The PDK used here is IHP SG13G2 with a modified .lib file: the timing, capacitance and power values were changed, while the .lef, .gds and wire RC files are unchanged. All results below are for the modified .lib, and differ from what the original PDK gives.

### config.mk
export PLATFORM = ihp-sg13g2
export DESIGN_NAME = jtag_dr_master
export DESIGN_NICKNAME = d
export VERILOG_FILES = /design/src/rtl/jtag_dr_master.sv
export SDC_FILE = /design/constraint.sdc
export NUM_CORES = 1
export LEC_CHECK = 0
export BUFFER_PORTS_ARGS = -buffer_cell sg13g2_buf_4
export CAP_MARGIN = 5
export CORE_MARGIN = 20
export CORE_UTILIZATION = 45
export CTS_CLUSTER_SIZE = 8
export DETAILED_ROUTE_END_ITERATION = 10
export LIB_FILES = /design/modified/sg13g2_stdcell_typ_1p20V_25C.lib
export PLACE_DENSITY = 0.63
export SYNTH_ARGS = -nofsm -noshare
export SYNTH_HDL_FRONTEND = slang
export SYNTH_SLANG_ARGS = --single-unit
### constraint.sdc
create_clock -name TCK -period 1.3 [get_ports TCK]
set_clock_uncertainty 0.1 [all_clocks]
set_input_delay 0.325 -clock TCK [delete_from_list [all_inputs] [get_ports TCK]]
set_output_delay 0.325 -clock TCK [all_outputs]
set_load 0.02 [all_outputs]
### src/rtl/jtag_dr_master.sv
// jtag_dr_master: host-side JTAG initiator performing one data-register scan per request.
// Walks Run-Test/Idle -> Select-DR -> Capture-DR -> Shift-DR -> Exit1-DR -> Update-DR ->
// Run-Test/Idle. It shifts wr_data in MSB first and returns the DR_LEN captured bits.
// Optional feature: define JTAG_CAPTURE_CHECK_EN to add cap_exp/cap_err, which compare the
// captured bits with an expected pattern latched at accept.
module jtag_dr_master #(
    parameter int DR_LEN    = 5,
    parameter int RESET_TMS = 5
) (
    input  logic              TCK,
    input  logic              rst,
    input  logic              start,
    input  logic [DR_LEN-1:0] wr_data,
`ifdef JTAG_CAPTURE_CHECK_EN
    input  logic [DR_LEN-1:0] cap_exp,
    output logic              cap_err,
`endif
    output logic              ready,
    output logic              done,
    output logic [DR_LEN-1:0] rd_data,
    output logic              TMS,
    output logic              TDI,
    input  logic              TDO
);

    localparam int CNT_W  = $clog2(DR_LEN) + 1;
    localparam int RCNT_W = $clog2(RESET_TMS + 1);

    // Each state names the TAP state the target will be in once the TMS driven during
    // that cycle has been sampled; DONE is the cycle whose TMS=0 returns it to Idle.
    typedef enum logic [2:0] {
        RST_SEQ,
        IDLE,
        SEL,
        CAP,
        SHIFT,
        EXIT1,
        UPD,
        DONE
    } state_t;

    state_t              state;
    logic [RCNT_W-1:0]   rcnt;
    logic [CNT_W-1:0]    cnt;
    logic [DR_LEN-1:0]   wr_q;
    logic [DR_LEN-1:0]   rd_shift;
    logic                accept;
    logic                sample_tdo;

    // A request is taken only while idle and advertising ready.
    assign accept = start && ready && (state == IDLE);

    // TDO is valid from the first cycle after Capture-DR through the Exit1 transition; the
    // first SHIFT cycle still has the target in Capture-DR, so it is skipped.
    assign sample_tdo = ((state == SHIFT) && (cnt != CNT_W'(DR_LEN - 1))) || (state == EXIT1);

`ifdef JTAG_CAPTURE_CHECK_EN
    logic [DR_LEN-1:0]   cap_exp_q;

    // Expected capture pattern is held for the whole scan.
    always_ff @(posedge TCK) begin
        if (accept) begin
            cap_exp_q <= cap_exp;
        end
    end
`endif

    // Data path: latch write data at accept, shift it out MSB first, collect TDO.
    always_ff @(posedge TCK) begin
        if (accept) begin
            wr_q <= wr_data;
        end else if (state == SHIFT) begin
            wr_q <= {wr_q[DR_LEN-2:0], 1'b0};
        end
        if (sample_tdo) begin
            rd_shift <= {rd_shift[DR_LEN-2:0], TDO};
        end
    end

    // Control FSM: drives registered TMS/TDI/ready/done and publishes the result.
    always_ff @(posedge TCK) begin
        if (rst) begin
            state   <= RST_SEQ;
            rcnt    <= '0;
            cnt     <= '0;
            TMS     <= 1'b1;
            TDI     <= 1'b0;
            ready   <= 1'b0;
            done    <= 1'b0;
            rd_data <= '0;
`ifdef JTAG_CAPTURE_CHECK_EN
            cap_err <= 1'b0;
`endif
        end else begin
            done <= 1'b0;
            case (state)
                RST_SEQ: begin
                    // TMS=1 until RESET_TMS cycles are out, then one TMS=0 into Idle.
                    if (rcnt == RCNT_W'(RESET_TMS)) begin
                        state <= IDLE;
                        ready <= 1'b1;
                        TMS   <= 1'b0;
                    end else begin
                        rcnt <= rcnt + 1'b1;
                        TMS  <= (rcnt != RCNT_W'(RESET_TMS - 1));
                    end
                end
                IDLE: begin
                    TMS <= 1'b0;
                    if (start && ready) begin
                        ready <= 1'b0;
                        TMS   <= 1'b1;
                        state <= SEL;
                    end
                end
                SEL: begin
                    TMS   <= 1'b0;
                    state <= CAP;
                end
                CAP: begin
                    TMS   <= 1'b0;
                    cnt   <= CNT_W'(DR_LEN - 1);
                    state <= SHIFT;
                end
                SHIFT: begin
                    TDI <= wr_q[DR_LEN-1];
                    // Last data bit goes out together with TMS=1 to leave Shift-DR.
                    if (cnt == '0) begin
                        TMS   <= 1'b1;
                        state <= EXIT1;
                    end else begin
                        TMS <= 1'b0;
                        cnt <= cnt - 1'b1;
                    end
                end
                EXIT1: begin
                    TDI   <= 1'b0;
                    TMS   <= 1'b1;
                    state <= UPD;
                end
                UPD: begin
                    TMS   <= 1'b0;
                    state <= DONE;
                end
                DONE: begin
                    TMS     <= 1'b0;
                    done    <= 1'b1;
                    ready   <= 1'b1;
                    rd_data <= rd_shift;
`ifdef JTAG_CAPTURE_CHECK_EN
                    cap_err <= (rd_shift != cap_exp_q);
`endif
                    state   <= IDLE;
                end
                default: begin
                    state <= RST_SEQ;
                    rcnt  <= '0;
                    TMS   <= 1'b1;
                    ready <= 1'b0;
                end
            endcase
        end
    end

endmodule

### ihp-sg13g2_excerpts/config.mk
# Excerpt of ihp-sg13g2/config.mk
# The design's config.mk overrides what is set with ?=.
export DONT_USE_CELLS += \
sg13g2_lgcp_1 \
sg13g2_sighold \
sg13g2_slgcp_1 \
sg13g2_dfrbp_2
export IO_PLACER_V ?= Metal2
export IO_PLACER_H ?= Metal3
export MIN_ROUTING_LAYER    ?= Metal2
export MAX_ROUTING_LAYER    ?= Metal5
### ihp-sg13g2_excerpts/tech.lef
# Excerpt of ihp-sg13g2/lef/sg13g2_tech.lef
LAYER Metal2
  TYPE ROUTING ;
  DIRECTION VERTICAL ;
  PITCH 0.48 ;
  WIDTH 0.20 ;
END Metal2
LAYER Metal3
  TYPE ROUTING ;
  DIRECTION HORIZONTAL ;
  PITCH 0.42 ;
  WIDTH 0.20 ;
END Metal3
LAYER Metal4
  TYPE ROUTING ;
  DIRECTION VERTICAL ;
  PITCH 0.48 ;
  WIDTH 0.20 ;
END Metal4
LAYER Metal5
  TYPE ROUTING ;
  DIRECTION HORIZONTAL ;
  PITCH 0.42 ;
  WIDTH 0.20 ;
END Metal5
# Excerpt of ihp-sg13g2/lef/sg13g2_stdcell.lef
SITE CoreSite
  CLASS CORE ;
  SIZE 0.48 BY 3.78 ;
END CoreSite
### ihp-sg13g2_excerpts/setRC.tcl
# Excerpt of ihp-sg13g2/setRC.tcl
# Resistance in kohm and capacitance in pF, per um of wire. Final timing uses extracted values instead.
set_layer_rc -layer Metal2 -resistance 2.53519E-03 -capacitance 1.69121E-04
set_layer_rc -layer Metal3 -resistance 1.54329E-03 -capacitance 1.82832E-04
set_layer_rc -layer Metal4 -resistance 6.31424E-04 -capacitance 1.66454E-04
set_layer_rc -layer Metal5 -resistance 6.84051E-04 -capacitance 8.57431E-05
set_wire_rc -signal -resistance 2.07259E-03 -capacitance 1.73072E-04
set_wire_rc -clock -resistance 2.48603E-03 -capacitance 1.44812E-04
### ihp-sg13g2_excerpts/modified/cells.lib
/* Modified .lib (not the original IHP SG13G2 values) */
/* An excerpt, not the whole library; the values are the modified ones that the flow read. It holds,
   for a selection of cell families, the type with the most total area after synthesis (run 1). It
   also covers part of the worst setup path after layout (run 1). Delay tables are given for some
   arcs of that path, cut to the rows and columns near its slews and loads. Further tables are
   examples, with their first few index points only. Everything else is left out. */
/* /design/modified/sg13g2_stdcell_typ_1p20V_25C.lib (modified) */
library (sg13g2_stdcell_typ_1p20V_25C) {
  delay_model : table_lookup;
  capacitive_load_unit (1,pf);
  leakage_power_unit : "1pW";
  time_unit : "1ns";
  voltage_unit : "1V";
  nom_voltage : 1.2;
  power_lut_template (POWER_7x7ds1) {
    variable_1 : input_transition_time;
    variable_2 : total_output_net_capacitance;
  }
  lu_table_template (TIMING_DELAY_7x7ds1) {
    variable_1 : input_net_transition;
    variable_2 : total_output_net_capacitance;
  }
  power_lut_template (passive_POWER_7x1ds1) {
    variable_1 : input_transition_time;
  }
  cell (sg13g2_a21oi_1) {
    area : 9.072;
    cell_leakage_power : 154.544;
    pin (Y) {
      direction : "output";
      function : "!((A1*A2)+B1)";
      timing () {
        related_pin : "A2";
        timing_sense : negative_unate;
        timing_type : combinational;
        cell_rise (TIMING_DELAY_7x7ds1) {
          index_1 ("0.0966, 0.174");
          index_2 ("0.001, 0.0234");
          values ( \
            "0.0631746, 0.166924", \
            "0.0761034, 0.188082" \
          );
        }
      }
      internal_power () {
        related_pin : "B1";
        rise_power (POWER_7x7ds1) {
          index_1 ("0.0186, 0.0966, 0.174");
          index_2 ("0.001, 0.0234, 0.039");
          values ( \
            "0.00169768, 0.0020364, 0.00200516", \
            "0.00165268, 0.00184801, 0.00188437", \
            "0.00176926, 0.00179006, 0.0018351" \
          );
        }
      }
    }
    pin (A1) {
      direction : "input";
      capacitance : 0.00268239;
    }
    pin (A2) {
      direction : "input";
      capacitance : 0.00271405;
    }
    pin (B1) {
      direction : "input";
      capacitance : 0.00256168;
    }
  }
  cell (sg13g2_and2_1) {
    area : 9.072;
    cell_leakage_power : 169.26;
    pin (X) {
      direction : "output";
      function : "(A*B)";
      timing () {
        related_pin : "A";
        timing_sense : positive_unate;
        timing_type : combinational;
        cell_rise (TIMING_DELAY_7x7ds1) {
          index_1 ("0.0186, 0.0966");
          index_2 ("0.001, 0.0234, 0.039");
          values ( \
            "0.0895016, 0.182361, 0.24136", \
            "0.132958, 0.227131, 0.286027" \
          );
        }
      }
    }
    pin (A) {
      direction : "input";
      capacitance : 0.00289852;
    }
    pin (B) {
      direction : "input";
      capacitance : 0.00289118;
    }
  }
  cell (sg13g2_buf_1) {
    area : 7.2576;
    pin (X) {
      direction : "output";
      function : "A";
      timing () {
        related_pin : "A";
        timing_sense : positive_unate;
        timing_type : combinational;
        cell_rise (TIMING_DELAY_7x7ds1) {
          index_1 ("0.0966, 0.174, 0.3294");
          index_2 ("0.001, 0.0234");
          values ( \
            "0.109526, 0.196981", \
            "0.137, 0.225428", \
            "0.175439, 0.267569" \
          );
        }
      }
    }
    pin (A) {
      direction : "input";
      capacitance : 0.00205968;
    }
  }
  cell (sg13g2_buf_8) {
    area : 23.5872;
    cell_leakage_power : 1052.89;
    pin (X) {
      direction : "output";
      function : "A";
    }
    pin (A) {
      direction : "input";
      capacitance : 0.00779486;
    }
  }
  cell (sg13g2_dfrbpq_1) {
    area : 48.9888;
    cell_leakage_power : 633.04;
    pin (Q) {
      direction : "output";
      function : "IQ";
      timing () {
        related_pin : "CLK";
        timing_sense : non_unate;
        timing_type : rising_edge;
        cell_rise (TIMING_DELAY_7x7ds1) {
          index_1 ("0.0186, 0.0966, 0.174");
          index_2 ("0.0234, 0.039, 0.0648, 0.108");
          values ( \
            "0.186107, 0.222492, 0.282863, 0.383279", \
            "0.21815, 0.254633, 0.314703, 0.415184", \
            "0.23961, 0.276084, 0.336144, 0.436595" \
          );
        }
      }
    }
    pin (CLK) {
      direction : "input";
      capacitance : 0.00229883;
      internal_power () {
        rise_power (passive_POWER_7x1ds1) {
          index_1 ("0.0186, 0.0966");
          values ( \
            "0.00574434, 0.00554346" \
          );
        }
      }
    }
    pin (D) {
      direction : "input";
      capacitance : 0.00117828;
    }
    pin (RESET_B) {
      direction : "input";
      capacitance : 0.00422193;
    }
    ff (IQ,IQN) {
      clear : "RESET_B'";
      clocked_on : "CLK";
      next_state : "D";
    }
  }
  cell (sg13g2_inv_1) {
    area : 5.4432;
    cell_leakage_power : 113.406;
    pin (Y) {
      direction : "output";
      function : "!(A)";
      timing () {
        related_pin : "A";
        timing_sense : negative_unate;
        timing_type : combinational;
        cell_rise (TIMING_DELAY_7x7ds1) {
          index_1 ("0.0186, 0.0966");
          index_2 ("0.001, 0.0234, 0.039");
          values ( \
            "0.0238551, 0.0984804, 0.148639", \
            "0.0462067, 0.14776, 0.199917" \
          );
        }
      }
    }
    pin (A) {
      direction : "input";
      capacitance : 0.00324022;
    }
  }
  cell (sg13g2_mux2_1) {
    area : 18.144;
    cell_leakage_power : 266.046;
    pin (X) {
      direction : "output";
      function : "(!S*A0)+(S*A1)";
      timing () {
        related_pin : "A0";
        timing_sense : positive_unate;
        timing_type : combinational;
        cell_rise (TIMING_DELAY_7x7ds1) {
          index_1 ("0.0186, 0.0966");
          index_2 ("0.001, 0.0234");
          values ( \
            "0.0863164, 0.163473", \
            "0.125117, 0.202637" \
          );
        }
      }
    }
    pin (A0) {
      direction : "input";
      capacitance : 0.00230786;
    }
    pin (A1) {
      direction : "input";
      capacitance : 0.00239423;
    }
    pin (S) {
      direction : "input";
      capacitance : 0.00419176;
    }
  }
  cell (sg13g2_nand2_1) {
    area : 7.2576;
    cell_leakage_power : 71.4961;
    pin (Y) {
      direction : "output";
      function : "!(A*B)";
      internal_power () {
        related_pin : "B";
        rise_power (POWER_7x7ds1) {
          index_1 ("0.0186, 0.0966, 0.174");
          index_2 ("0.001, 0.0234");
          values ( \
            "0.00161125, 0.00173311", \
            "0.00148524, 0.00162067", \
            "0.00158133, 0.00156973" \
          );
        }
      }
    }
    pin (A) {
      direction : "input";
      capacitance : 0.00305909;
    }
    pin (B) {
      direction : "input";
      capacitance : 0.00315681;
    }
  }
  cell (sg13g2_nand3_1) {
    area : 9.072;
    pin (Y) {
      direction : "output";
      function : "!(A*B*C)";
      timing () {
        related_pin : "C";
        timing_sense : negative_unate;
        timing_type : combinational;
        cell_fall (TIMING_DELAY_7x7ds1) {
          index_1 ("0.0186, 0.0966");
          index_2 ("0.001, 0.0234");
          values ( \
            "0.0702959, 0.236791", \
            "0.101958, 0.275228" \
          );
        }
      }
    }
    pin (A) {
      direction : "input";
      capacitance : 0.00305256;
    }
    pin (B) {
      direction : "input";
      capacitance : 0.00319006;
    }
    pin (C) {
      direction : "input";
      capacitance : 0.00315792;
    }
  }
  cell (sg13g2_nor2_1) {
    area : 7.2576;
    cell_leakage_power : 97.0205;
    pin (Y) {
      direction : "output";
      function : "!(A+B)";
      timing () {
        related_pin : "A";
        timing_sense : negative_unate;
        timing_type : combinational;
        cell_rise (TIMING_DELAY_7x7ds1) {
          index_1 ("0.0186, 0.0966, 0.174");
          index_2 ("0.001, 0.0234");
          values ( \
            "0.0360752, 0.148709", \
            "0.0564251, 0.175474", \
            "0.0674825, 0.198829" \
          );
        }
      }
    }
    pin (A) {
      direction : "input";
      capacitance : 0.00246295;
    }
    pin (B) {
      direction : "input";
      capacitance : 0.00236444;
    }
  }
  cell (sg13g2_o21ai_1) {
    area : 9.072;
    cell_leakage_power : 217.821;
    pin (Y) {
      direction : "output";
      function : "!((A1+A2)*B1)";
      timing () {
        related_pin : "A1";
        timing_sense : negative_unate;
        timing_type : combinational;
        cell_rise (TIMING_DELAY_7x7ds1) {
          index_1 ("0.0186, 0.0966");
          index_2 ("0.001, 0.0234");
          values ( \
            "0.0775361, 0.259407", \
            "0.110604, 0.296997" \
          );
        }
      }
    }
    pin (A1) {
      direction : "input";
      capacitance : 0.00343898;
    }
    pin (A2) {
      direction : "input";
      capacitance : 0.00340741;
    }
    pin (B1) {
      direction : "input";
      capacitance : 0.00327382;
    }
  }
  cell (sg13g2_or3_1) {
    area : 12.7008;
    cell_leakage_power : 118.265;
    pin (X) {
      direction : "output";
      function : "(A+B+C)";
      timing () {
        related_pin : "A";
        timing_sense : positive_unate;
        timing_type : combinational;
        cell_rise (TIMING_DELAY_7x7ds1) {
          index_1 ("0.0186, 0.0966, 0.174");
          index_2 ("0.001, 0.0234");
          values ( \
            "0.0677842, 0.138807", \
            "0.110714, 0.182151", \
            "0.139901, 0.212484" \
          );
        }
      }
    }
    pin (A) {
      direction : "input";
      capacitance : 0.00267206;
    }
    pin (B) {
      direction : "input";
      capacitance : 0.00260346;
    }
    pin (C) {
      direction : "input";
      capacitance : 0.00247517;
    }
  }
  cell (sg13g2_tiehi) {
    area : 7.2576;
    cell_leakage_power : 67.9373;
    pin (L_HI) {
      direction : "output";
      function : "1";
    }
  }
  cell (sg13g2_xor2_1) {
    area : 14.5152;
    cell_leakage_power : 164.487;
    pin (X) {
      direction : "output";
      function : "(A^B)";
      timing () {
        related_pin : "A";
        timing_sense : non_unate;
        timing_type : combinational;
        cell_rise (TIMING_DELAY_7x7ds1) {
          index_1 ("0.0186, 0.0966");
          index_2 ("0.001, 0.0234, 0.039");
          values ( \
            "0.0763441, 0.247867, 0.365343", \
            "0.113541, 0.290897, 0.408755" \
          );
        }
      }
    }
    pin (A) {
      direction : "input";
      capacitance : 0.00551546;
    }
    pin (B) {
      direction : "input";
      capacitance : 0.00493019;
    }
  }
}
(results with the modified .lib)
## Yosys cells after proc, flatten, opt, wreduce, memory -nomap -nowiden

Index checks and enable logic that the tools add are counted.

- Reductions and logical operators: 15
- Bitwise logic cells: 1
- Eq/ne operators: 14
- Add/subtract/negate cells: 2
- Muxes and demuxes: 17

Operators with widths:

| operator | number |
|---|---|
| $pmux W3 S8 | 1 |
| $eq A3 B3 Y1 const B | 5 |
| $mux W5 | 2 |
| $mux W3 | 3 |
| $pmux W4 S2 | 1 |
| $eq A3 B2 Y1 const B | 2 |
| $mux W1 | 6 |
| $ne A2 B2 Y1 const B | 3 |
| $reduce_and A3 Y1 | 2 |
| $reduce_bool A2 Y1 | 3 |
| $pmux W1 S5 | 1 |
| $logic_not A4 Y1 | 1 |
| $mux W4 | 1 |
| $ne A4 B3 Y1 const B | 1 |
| $reduce_and A2 Y1 | 2 |
| $reduce_or A4 Y1 | 1 |
| $sub A4 B1 Y4 const B | 1 |
| $add A3 B1 Y3 const B | 1 |
| $eq A3 B1 Y1 const B | 1 |
| $logic_and A1 B1 Y1 | 3 |
| $logic_not A3 Y1 | 1 |
| $ne A3 B3 Y1 const B | 1 |
| $pmux W1 S3 | 1 |
| $reduce_bool A3 Y1 | 1 |
| 4 further kinds | 4 |

- Register bits after elaboration: 29
- Output and inout bits: 9

## Depth between registers and ports, before layout

Gate-level depths: netlist (run 1).

- Depth in word-level cells: 3
- Depth in mapped cells: 6

## Least setup slack after synthesis (run 1)

No wires, ideal clock.

- Path kind: input port to flip-flop
- From: input start
- To: register wr_q[3]
- Path slack: 0.287 ns
- Cell stages on the path: 2
- Data arrival time: 0.813 ns
- Path buffers: 0
- Library setup time: 0.100 ns
- Cells stage by stage: nand4_1 > mux2_1

- Cells in the longest elaborated chain, start to end: 3

RTL lines:

| item | line | source |
|---|---|---|
| from (decl) | 12 | `input logic start,` |
| $logic_and A1 B1 Y1 (*) (2 in a row) | 51 | `assign accept = start && ready && (state == IDLE);` |
| $mux W5 or $reduce_bool A2 Y1 (tied branches) | -- |  |
| to (signal assigned) | 71 | `wr_q <= wr_data;` |
| to (signal assigned) | 73 | `wr_q <= {wr_q[DR_LEN-2:0], 1'b0};` |
| to (decl) | 45 | `logic [DR_LEN-1:0] wr_q;` |

Mark *: on every way between the ends. The rest lies on a longest branch, timed or not.
A chain may end at the register's enable or synchronous reset.

## Worst setup path in the final report (run 1)

- From: register state[2]
- To: register cnt[0]

- Cells in the longest elaborated chain, start to end: 3

RTL lines:

| item | line | source |
|---|---|---|
| from (decl) | 42 | `state_t state;` |
| from (signal assigned) | 83 | `state <= RST_SEQ;` |
| from (signal assigned) | 100 | `state <= IDLE;` |
| from (signal assigned) | 113 | `state <= SEL;` |
| $eq A3 B3 Y1 or $eq A3 B2 Y1 (tied branches) | 96 | `case (state)` |
| $ne A2 B2 Y1 (no source line) or $reduce_bool A2 Y1 (tied branches) | -- |  |
| $reduce_and A2 Y1 (no source line) | -- |  |
| to (signal assigned) | 122 | `cnt <= CNT_W'(DR_LEN - 1);` |
| to (signal assigned) | 133 | `cnt <= cnt - 1'b1;` |
| to (decl) | 44 | `logic [CNT_W-1:0] cnt;` |

Parallel ways exist; a longest one is shown, timed or not.

## Use of the excerpt's cells after synthesis (run 1)

Cells by type:

| cell type | number | area of all instances (um2) |
|---|---|---|
| dfrbpq_1 | 29 | 1,420.7 |
| nand2_1 | 19 | 137.9 |
| a21oi_1 | 15 | 136.1 |
| mux2_1 | 7 | 127.0 |
| nand3_1 | 10 | 90.7 |
| nor2_1 | 11 | 79.8 |
| o21ai_1 | 7 | 63.5 |
| buf_8 | 2 | 47.2 |
| or3_1 | 3 | 38.1 |
| and2_1 | 3 | 27.2 |
| inv_1 | 4 | 21.8 |
| buf_1 | 2 | 14.5 |
| xor2_1 | 1 | 14.5 |
| tiehi | 1 | 7.3 |
| types not in the excerpt (17) | 33 | 371.8 |
| all cells | 147 | 2,598.1 |

## Cell delays on the worst setup path of the routed design (run 1)

Extracted parasitics: loads include the wires, and delays are computed at the effective capacitance, not at the whole load.

- Path kind: flip-flop to flip-flop
- Clock arrival at the launching flip-flop: 0.2948 ns

Arcs:

| cell type | pins | edges | input wire delay (ns) | input slew (ns) | load (pF) | cell delay (ns) | output arrival (ns) |
|---|---|---|---|---|---|---|---|
| dfrbpq_1 | CLK->Q | rise->rise | 0.0000 | 0.0460 | 0.0392 | 0.2340 | 0.5288 |
| buf_1 | A->X | rise->rise | 0.0002 | 0.1377 | 0.0206 | 0.2012 | 0.7302 |
| nand3b_1 | A_N->Y | rise->rise | 0.0001 | 0.1221 | 0.0162 | 0.1718 | 0.9021 |
| buf_1 | A->X | rise->rise | 0.0001 | 0.1132 | 0.0083 | 0.1441 | 1.0463 |
| nand3_1 | C->Y | rise->fall | 0.0000 | 0.0597 | 0.0063 | 0.1270 | 1.1734 |
| a21oi_1 | A2->Y | fall->rise | 0.0001 | 0.1014 | 0.0017 | 0.0674 | 1.2408 |

- Data arrival time: 1.2409 ns
- Required time: 1.3949 ns
- Path slack: 0.1540 ns

(results with the modified .lib)
==> results.md, run 1 <==
* VDD IR max at 0.00151 V
* Fraction of layout cells with a size suffix above 1 at 0.156
* Largest net degree at the start of global routing at 9
* Synthesized area per cell at 17.7 um2
* Hold Startpoint: rst
* Power, Total at around 1.1 mW
* Antenna viol nets, final at 0
* Hold Path Depth at 2
* Vias per cell at ~5.6
* Clk pin slew, worst setup/hold paths at 0.05 ns
* Most frequent cells in the layout: 29 x dfrbpq_1, 29 x tiehi, 26 x buf_4
* Fill cell count at slightly above 300
* Critical path type: flip-flop to flip-flop
* Antenna diodes at 0
* Pleak at ~180 nW
* Critical Path AT at 1.24 ns
* Clock Sinks at 29
* Final WL at 4200 um
* RR Endpoint: cnt[0]
* Max-slew headroom at 0.922
* DRT iter0 DRCs at 37
* Cts bufs inserted at 9
* Initial antenna violation count at 0
* Post-Synthesis Cells at around 150
* CP endpoint: cnt[0]
* Die area at 13500 um2
* Synth Cell Area at 2600 um2
* CP startpoint kind: flip-flop
* DR vias at 1177
* Worst min path class: input pin to flip-flop
* Port-buffer cells at 17
* R2R Path Start: state[2]
* Total track usage at 0.0466
* Critical-path maximum fanout at 8
* Worst reg2reg path depth at 5
* Drt pass-1 iters at 4
* Worst R2R Setup Slack at between 0.15 and 0.2 ns
* Core ar. at roughly 5400 um2
* Final setup vio count at 0
* Area delta synth->final at 23.5%
* Min Tclk post-route at about 1.1 ns
* CP required at 1.39 ns
* Worst Tran Pin Value at around 0.20 ns
* Period utilization at 0.882
* Die width at between 100 and 150 um
* Clock buffer depth at 2
* Die Height at 116 um
* Ports at 18
* Skew-Pair Late Insertion Delay at 0.30 ns
* Warnings, synthesis at 1
* RSZ-0062 raised after global routing: no
* RD Place Congestion at 0.486
* Pwr Density at around 330 nW/um2
* Root Driver: buf_4
* Row count at 19
* Initial core utilization at 0.480
* CTS tree: done
* Residual DRC at 0
* Global-route wire length before repair at around 6800 um
* Hold Buf Count CTS at 0
* Slew Viols, Final at 0
* CP endpoint kind: flip-flop
* Endpoints failing hold at 0
* Maximum operating frequency at 873 MHz
* Setup TNS at 0 ns
* Vias in the first global route at 1158
* Nets@finish at 220
* # Taps at 0
* DP HPWL at 3220 um
* #FFs+latches synth at 29
* Max-fanout violation count at 0
* Post-CTS Setup Inserts at 0
* Sequential area share after synthesis at 0.547
* H-tree Lvls at 3
* Crit path from: state[2]
* GRT overflow at 0
* WL per Instance at 19.8 um
* Post-CTS Resized at 0
* Synth unique cells at 31
* Max-cap viol count at 0
* Status: completed
[metrics by stage]
stage          std cells  instance area (um2)  worst slack (ns)  hold slack (ns)  utilization
5_1_grt              212                 3210            0.0767           0.0795        0.593
3_3_place_gp         200                 3050             0.171            0.148        0.564
4_1_cts              212                 3210             0.168           0.0968        0.593
3_5_place_dp         200                 3050             0.160            0.147        0.564
2_1_floorplan        175                 2800             0.287            0.132            -
6_report             212                 3210             0.154            0.103        0.593
[final cells by class]
| cell class | instances | area, um2 | area share |
|---|---|---|---|
| sequential | 29 | 1420 | 0.443 |
| multi-input combinational | 106 | 1040 | 0.325 |
| timing repair buffer | 32 | 356 | 0.111 |
| tie | 29 | 210 | 0.0656 |
| clock buffer | 12 | 158 | 0.0492 |
| inverter | 4 | 21.8 | 0.00678 |
[worst max-delay path, cell delays in order, from the launching register on]
cell and delay (ns):
dfrbpq_1 0.23, buf_1 0.20, nand3b_1 0.17, buf_1 0.14
nand3_1 0.13, a21oi_1 0.07
[worst min-delay path by stage]
stage / end / slack, ns
6_report: cnt[1] / 0.10
4_1_cts: cnt[0] / 0.1
5_1_grt: cnt[1] / 0.08
3_5_place_dp: TDI / 0.15
3_3_place_gp: rd_data[2] / 0.15
2_1_floorplan: rd_data[4] / 0.13
[registers in the layout (all words and copies together) (netlist names)]
signal / cells
ready: 1
done: 1
state: 3
TDI: 1
wr_q: 5
TMS: 1
rd_data: 5
rd_shift: 5
cnt: 4
rcnt: 3
[kinds of logic (layout without fill, tap and decap cells)]
| group | after synthesis | count (layout) | share of synthesized area |
|---|---|---|---|
| other | 1 | 29 | 0.00279 |
| flip-flops | 29 | 29 | 0.547 |
| AO/OA/AOI/OAI | 28 | 28 | 0.104 |
| XOR/XNOR | 1 | 1 | 0.00559 |
| AND/OR/NAND/NOR | 70 | 70 | 0.243 |
| buffers and inverters | 11 | 48 | 0.0489 |
| multiplexers | 7 | 7 | 0.0489 |
[synth_stat cells]
library cell	count	share of area
nand2_2	1	0.0042
inv_1	4	0.0084
xor2_1	1	0.0056
nor2b_1	2	0.0070
dfrbpq_1	29	0.55
nand3_1	10	0.035
nor4_1	1	0.0042
or4_1	1	0.0056
buf_8	2	0.018
nor2_2	1	0.0042
a22oi_1	4	0.017
mux2_1	7	0.049
buf_4	3	0.017
and4_1	1	0.0056
or2_1	2	0.0070
or3_1	3	0.015
o21ai_1	7	0.024
and2_1	3	0.010
tiehi	1	0.0028
nor3_1	6	0.021
nor2_1	11	0.031
a21oi_2	1	0.0056
and3_1	1	0.0049
nand2_1	19	0.053
nand2b_1	3	0.010
nor3_2	1	0.0063
nand3b_1	3	0.015
a21oi_1	15	0.052
nand4_1	1	0.0042
buf_1	2	0.0056
a21o_1	1	0.0049
[metal layers]
layer   share of wire  up-vias  global-route usage  routed length, um
Metal2           0.57      526               0.122               2380
Metal5              0        -                   0                  0
Metal1              -      631                   -                  -
Metal4          0.011        0                   0                 45
Metal3           0.42       20              0.0708               1780
[power by group]
| group | internal [mW] | total [mW] | switching (mW) |
|---|---|---|---|
| clock | 0.168 | 0.360 | 0.192 |
| combinational | 0.0230 | 0.0571 | 0.0341 |
| sequential | 0.639 | 0.652 | 0.0133 |
| total | 0.830 | 1.07 | 0.239 |
Note: power is estimated with default switching activity, not from simulation.
==> inputs of run 2 (changes only) <==
--- a/config.mk
+++ b/config.mk
@@ -14,2 +14,3 @@
 export LIB_FILES = /design/modified/sg13g2_stdcell_typ_1p20V_25C.lib
+export MAX_ROUTING_LAYER = Metal4
 export PLACE_DENSITY = 0.63
==> constraint.sdc (replaced) <==
create_clock -name TCK -period 1.3 [get_ports TCK]
set_clock_uncertainty 0.1 [all_clocks]
set_input_delay 0.26 -clock TCK [delete_from_list [all_inputs] [get_ports TCK]]
set_output_delay 0.26 -clock TCK [all_outputs]
set_load 0.02 [all_outputs]
(results with the modified .lib)
==> results.md, run 2 (same netlist as run 1, synthesis figures left out) <==
* Clk pin slew, worst setup/hold paths at 0.05 ns (about the same)
* Post-Layout Inst Area at 3200 um2 (-0.34%)
* Cts bufs inserted at 9 (unchanged)
* Residual DRC at 0 (unchanged)
* Placed inst area at 3040 um2 (-0.36%)
* Crit path buffers/inverters at 2 (unchanged)
* RSZ-0062 raised after global routing: no
* Maximum operating frequency at 855 MHz (-2.0%)
* R2R Path Start: state[2]
* Max-fanout violation count at 0 (unchanged)
* Die area at 13500 um2 (unchanged)
* Row count at 19 (unchanged)
* Largest net degree at the start of global routing at 9 (unchanged)
* Initial antenna violation count at 0 (unchanged)
* Slew Viols, Final at 0 (unchanged)
* Antenna diodes at 0 (unchanged)
* Power, Total at 1.07 mW (-0.36%)
* Clock buffer depth at 2 (unchanged)
* VDD IR max at 0.00561 V (+270%)
* Metal2 Wirelength at 2360 um (-0.84%)
* Root Driver: buf_4
* Port-buffer cells at 17 (unchanged)
* DR vias at 1117 (-5.1%)
* Skew-Pair Late Insertion Delay at 0.30 ns (about the same)
* Post-CTS Resized at 0 (unchanged)
* DP HPWL at 3190 um (-1.0%)
* Worst Tran Pin Value at 0.318 ns (+0.123 ns)
* Max-slew headroom at 0.873 (-0.0491)
* GRT overflow at 0 (unchanged)
* Hold Buf Count CTS at 0 (unchanged)
* Worst R2R Setup Slack at 0.13 ns (-0.02 ns)
* Clock Sinks at 29 (unchanged)
* Post-CTS Setup Inserts at 0 (unchanged)
* Endpoints failing hold at 0 (unchanged)
* Hold_ws at 0.0358 ns (-0.0675 ns)
* Metal3 WL post-DR at 1710 um (-3.7%)
* Ports at 18 (unchanged)
* Critical-path maximum fanout at 8 (unchanged)
* CP endpoint kind: flip-flop
* Crit-path max cell delay at 0.20 ns (-0.03 ns)
* Antenna viol nets, final at 0 (unchanged)
* Worst min path class: input pin to flip-flop
* Crit path from: state[2]
* Critical Path Most Common Cell: buf_1
* CP delay by family, top: simple AND/OR/NAND/NOR gates
* Hold Startpoint: rst
* Critical path's slowest cell: dfrbpq_1
* Drt pass-1 iters at 4 (unchanged)
* Fraction of layout cells with a size suffix above 1 at 0.167 (+0.0110)
* RD Place Congestion at 0.597 (+23%)
* Final setup vio count at 0 (unchanged)
* Status: completed
* Area delta synth->final at 23.1%
* Setup TNS at 0 ns (unchanged)
* Period utilization at 0.900 (+0.0183)
* Total track usage at 0.0664 (+0.0198)
* H-tree Lvls at 3 (unchanged)
* WL Metal4 at 52 um (+16%)
* WL per Instance at 19.6 um (-0.92%)
* Most frequent cells in the layout: 29 x dfrbpq_1, 29 x tiehi, 26 x buf_4
* # Taps at 0 (unchanged)
* Pleak at 183 nW (+0.22%)
* Largest regs: rd_data: 5 flops, rd_shift: 5 flops, wr_q: 5 flops
* Initial core utilization at 0.480 (unchanged)
* Max-cap viol count at 0 (unchanged)
* CTS tree: done
* Pwr Density at 333 nW/um2 (about the same)
* Critical Path AT at 1.26 ns (+0.02 ns)
* Final WL at 4120 um (-1.9%)
* Die width at 116 um (unchanged)
* CP required at 1.39 ns (about the same)
* Core ar. at 5410 um2 (unchanged)
* Vias per cell at 5.32 (-4.2%)
* Global-route wire length before repair at 6970 um (+3.2%)
* CP startpoint kind: flip-flop
* Die Height at 116 um (unchanged)
* Nets@finish at 218 (-0.91%)
* Min Tclk post-route at 1.17 ns (+0.0238 ns)
* DRT iter0 DRCs at 53 (+43%)
* Worst path cell trace: buf_1, nor2_2, nand4_1, buf_1, nand3_1, nand2_1
* Vias in the first global route at 1202 (+3.8%)
* Critical path type: flip-flop to flip-flop
-- run 2: cell count changes in the layout (fill, tap and decap cells not counted), sizes merged --
cell,previous run,this run
buf,44,42
-- run 2: worst reg2reg max path: cells and delay by family, from the launching register on --
family / cells / stage delay (ns)
DFF: 1 / 0.20
buffers and inverters: 2 / 0.36
and+or+nand+nor: 4 / 0.41
-- run 2: final cells by class --
cell class,count,area [um2]
multi-input combinational,106,1040
tie,29,210
timing repair buffer,30,345
inverter,4,21.8
sequential,29,1420
clock buffer,12,158
fill,297,2210
-- run 2: power by group --
part / internal [mW] / switching, mW
sequential: 0.639 / 0.0128
clock: 0.168 / 0.189
combinational: 0.0229 / 0.0340
total: 0.830 / 0.235
-- run 2: per-stage QoR --
step	cells	util	setup slack [ns]
3_5_place_dp	198	0.562	0.140
3_3_place_gp	198	0.562	0.192
6_report	210	0.591	0.130
4_1_cts	210	0.591	0.124
2_1_floorplan	175	-	0.316
5_1_grt	210	0.591	0.0389
-- run 2: final timing paths --
check / to / cells after the start
worst max-delay path: wr_q[1] / 6
worst max register to register: wr_q[1] / 6
worst min-delay path: cnt[0] / 2
worst min register to register: rd_data[4] / 2
-- run 2: routing by layer --
layer	share of wire	GRT usage
Metal4	0.013	0
Metal2	0.57	0.119
Metal5	0	-
Metal3	0.42	0.0763
==> inputs of run 3 (changes only) <==
- ABC_AREA: unset -> 1
(results with the modified .lib)
==> results.md, run 3 <==
* Residual DRC at 0 (unchanged)
* Most frequent cells in the layout: 29 x dfrbpq_1, 29 x tiehi, 29 x nor2_1
* Nets@finish at 222 (+1.8%)
* # Taps at 0 (unchanged)
* Synth unique cells at 21 (-32%)
* Ports at 18 (unchanged)
* Register area at 1420 um2 (unchanged)
* Port-buffer cells at 17 (unchanged)
* Die area at 13100 um2 (-2.9%)
* WL per Instance at 17.6 um (-10%)
* Post-Synthesis Cells at 155 (+5.4%)
* Sequential Power Share at 0.550 (-0.062)
* Xor and xnor fraction of the mapped netlist area at 0 (-0.00559)
* Worst Tran Pin Value at 0.191 ns (-0.128 ns)
* Largest net degree at the start of global routing at 9 (unchanged)
* Max-fanout violation count at 0 (unchanged)
* Synthesized-area fraction occupied by and/or/nand/nor cells at 0.276 (+0.0331)
* Commonest cells post-synth: 29 x dfrbpq_1, 29 x nor2_1, 18 x nor3_1, 16 x a21oi_1, 15 x inv_1
* Slew Viols, Final at 0 (unchanged)
* VDD IR max at 0.00629 V (+12%)
* Die Height at 114 um (-1.5%)
* Largest family of logic cells by synthesized area: simple AND/OR/NAND/NOR gates
* Warnings, synthesis at 1 (unchanged)
* Vias in the first global route at 1130 (-6.0%)
* Hold Buf Count CTS at 0 (unchanged)
* Status: completed
* Compound-Gate Fraction of Synth Area at 0.0963 (-0.00766)
* Placed inst area at 2950 um2 (-3.1%)
* DR vias at 1110 (-0.63%)
* Vias per cell at 5.19 (-2.5%)
* GRT overflow at 0 (unchanged)
* DP HPWL at 2930 um (-8.0%)
* Skew-Pair Late Insertion Delay at 0.29 ns (about the same)
* #FFs+latches synth at 29 (unchanged)
* Hold_ws at 0.0335 ns (-0.00230 ns)
* Pwr Density at 528 nW/um2 (+58%)
* Synthesized area per cell at 16.0 um2 (-9.3%)
* Synth Cell Area at 2480 um2 (-4.4%)
* Area of the multi-input gates at 925 um2 (-11%)
* Worst slack, placed at 0.287 ns (+0.147 ns)
* Max-slew headroom at 0.924 (+0.0509)
* Synth top area cells: dfrbpq_1 57%, nor2_1 8.5%, nor3_1 6.6%, a21oi_1 5.8%, nand2_1 4.1%
* Critical path type: flip-flop to flip-flop
* Global-route wire length before repair at 6400 um (-8.2%)
* Largest regs: rd_data: 5 flops, rd_shift: 5 flops, wr_q: 5 flops
* Logic pwr share at 0.231 (+0.178)
* Drt pass-1 iters at 4 (unchanged)
* Post-CTS Resized at 0 (unchanged)
* Final setup vio count at 0 (unchanged)
* Min Tclk post-route at 1.03 ns (-0.138 ns)
* Net Sw Frac at 0.333 (+0.112)
* Maximum operating frequency at 970 MHz (+13%)
* Root Driver: buf_4
* Critical Path AT at 1.12 ns (-0.14 ns)
* Core ar. at 5030 um2 (-7.1%)
* Post-Layout Inst Area at 3100 um2 (-2.9%)
* Top-area cell type share of the netlist area at 0.572 (+0.0252)
* Fraction of layout cells with a size suffix above 1 at 0.210 (+0.0436)
* RSZ-0062 raised after global routing: no
* Critical-path maximum fanout at 6 (-2)
* Period utilization at 0.793 (-0.106)
* H-tree Lvls at 3 (unchanged)
* CP required at 1.39 ns (about the same)
* DRT iter0 DRCs at 43 (-19%)
* Final WL at 3770 um (-8.5%)
* Total track usage at 0.0649 (-0.00151)
* Endpoints failing hold at 0 (unchanged)
* CTS tree: done
* Area delta synth->final at 25.0%
* Die width at 114 um (-1.5%)
* Cell Int Power at 1.09 mW (+32%)
* Mux cell area share after synthesis at 0 (-0.0489)
* CP startpoint kind: flip-flop
* CP endpoint kind: flip-flop
* Initial core utilization at 0.494 (+0.0138)
* Worst min path class: input pin to flip-flop
* Power, Total at 1.64 mW (+54%)
* Net Sw Power at 0.545 mW (+130%)
* Antenna viol nets, final at 0 (unchanged)
* Fill cell count at 277 (-6.7%)
* Max-cap viol count at 0 (unchanged)
* Ys flop type: dfrbpq_1
* Sequential area share after synthesis at 0.572 (+0.0252)
* Clock share of power at 0.219 (-0.116)
* Setup TNS at 0 ns (unchanged)
* Row count at 18 (-1)
* Synth area leader: dfrbpq_1
* Worst Slack Setup Final at 0.269 ns (+0.138 ns)
* Clk pin slew, worst setup/hold paths at 0.05 ns (about the same)
* Post-CTS Setup Inserts at 0 (unchanged)
* RD Place Congestion at 0.581 (-2.8%)
* Pleak at 163 nW (-11%)
* Cts bufs inserted at 9 (unchanged)
* Antenna diodes at 0 (unchanged)
* Clock buffer depth at 2 (unchanged)
* Clock Sinks at 29 (unchanged)
* Initial antenna violation count at 0 (unchanged)
==> run 3: cell count changes after synthesis, moves of 5 or more <==
cell     delta
o21ai_1     -7
nand3_1     -9
nor3_1     +12
nor2_1     +18
inv_1      +11
mux2_1      -7
nand2_1     -5
==> run 3: metrics by stage <==
| step | util | std cells |
|---|---|---|
| 3_3_place_gp | 0.586 | 202 |
| 3_5_place_dp | 0.586 | 202 |
| 5_1_grt | 0.617 | 214 |
| 4_1_cts | 0.617 | 214 |
| 2_1_floorplan | - | 183 |
| 6_report | 0.617 | 214 |
==> run 3: worst paths after layout <==
check	depth (start not counted)	from	slack [ns]	endpoint
setup / recovery	6	state[2]	0.27	wr_q[1]
hold / removal	3	TDO	0.03	rd_shift[0]
setup reg to reg	6	state[2]	0.27	wr_q[1]
hold reg to reg	2	rcnt[2]	0.14	rcnt[2]
==> run 3: metal layers <==
layer / track usage / vias up / wire, um
Metal5: - / - / 0
Metal4: 0 / 0 / 78
Metal3: 0.0707 / 16 / 1580
Metal2: 0.122 / 476 / 2110
Metal1: - / 618 / -
==> run 3: area by class of cell <==
class,count,area share
clock buffers,12,0.0508
inverters,19,0.0368
multi-input cells,104,0.298
flip-flops and latches,29,0.458
tie cells,29,0.0678
repair buffers,21,0.0888
==> run 3: cell families after synthesis <==
family,count (synthesis)
AO/OA/AOI/OAI,24
buffers and inverters,21
flip-flops,29
other,1
AND/OR/NAND/NOR,80
==> run 3: power by group through the flow <==
stage	logic, mW	registers, mW	clock network, mW
6_report	0.378	0.902	0.359
2_1_floorplan	0.260	0.894	0
4_1_cts	0.378	0.904	0.374
3_3_place_gp	0.365	0.902	0
3_5_place_dp	0.372	0.912	0
5_1_grt	0.448	0.925	0.413
==> run 3: worst max-delay path, stage by stage (launching register included) <==
cell,delay [ns]
dfrbpq_1,0.23
inv_4,0.05
nor3_2,0.12
buf_1,0.21
nor2_1,0.10
nand2_1,0.07
nand2_1,0.05
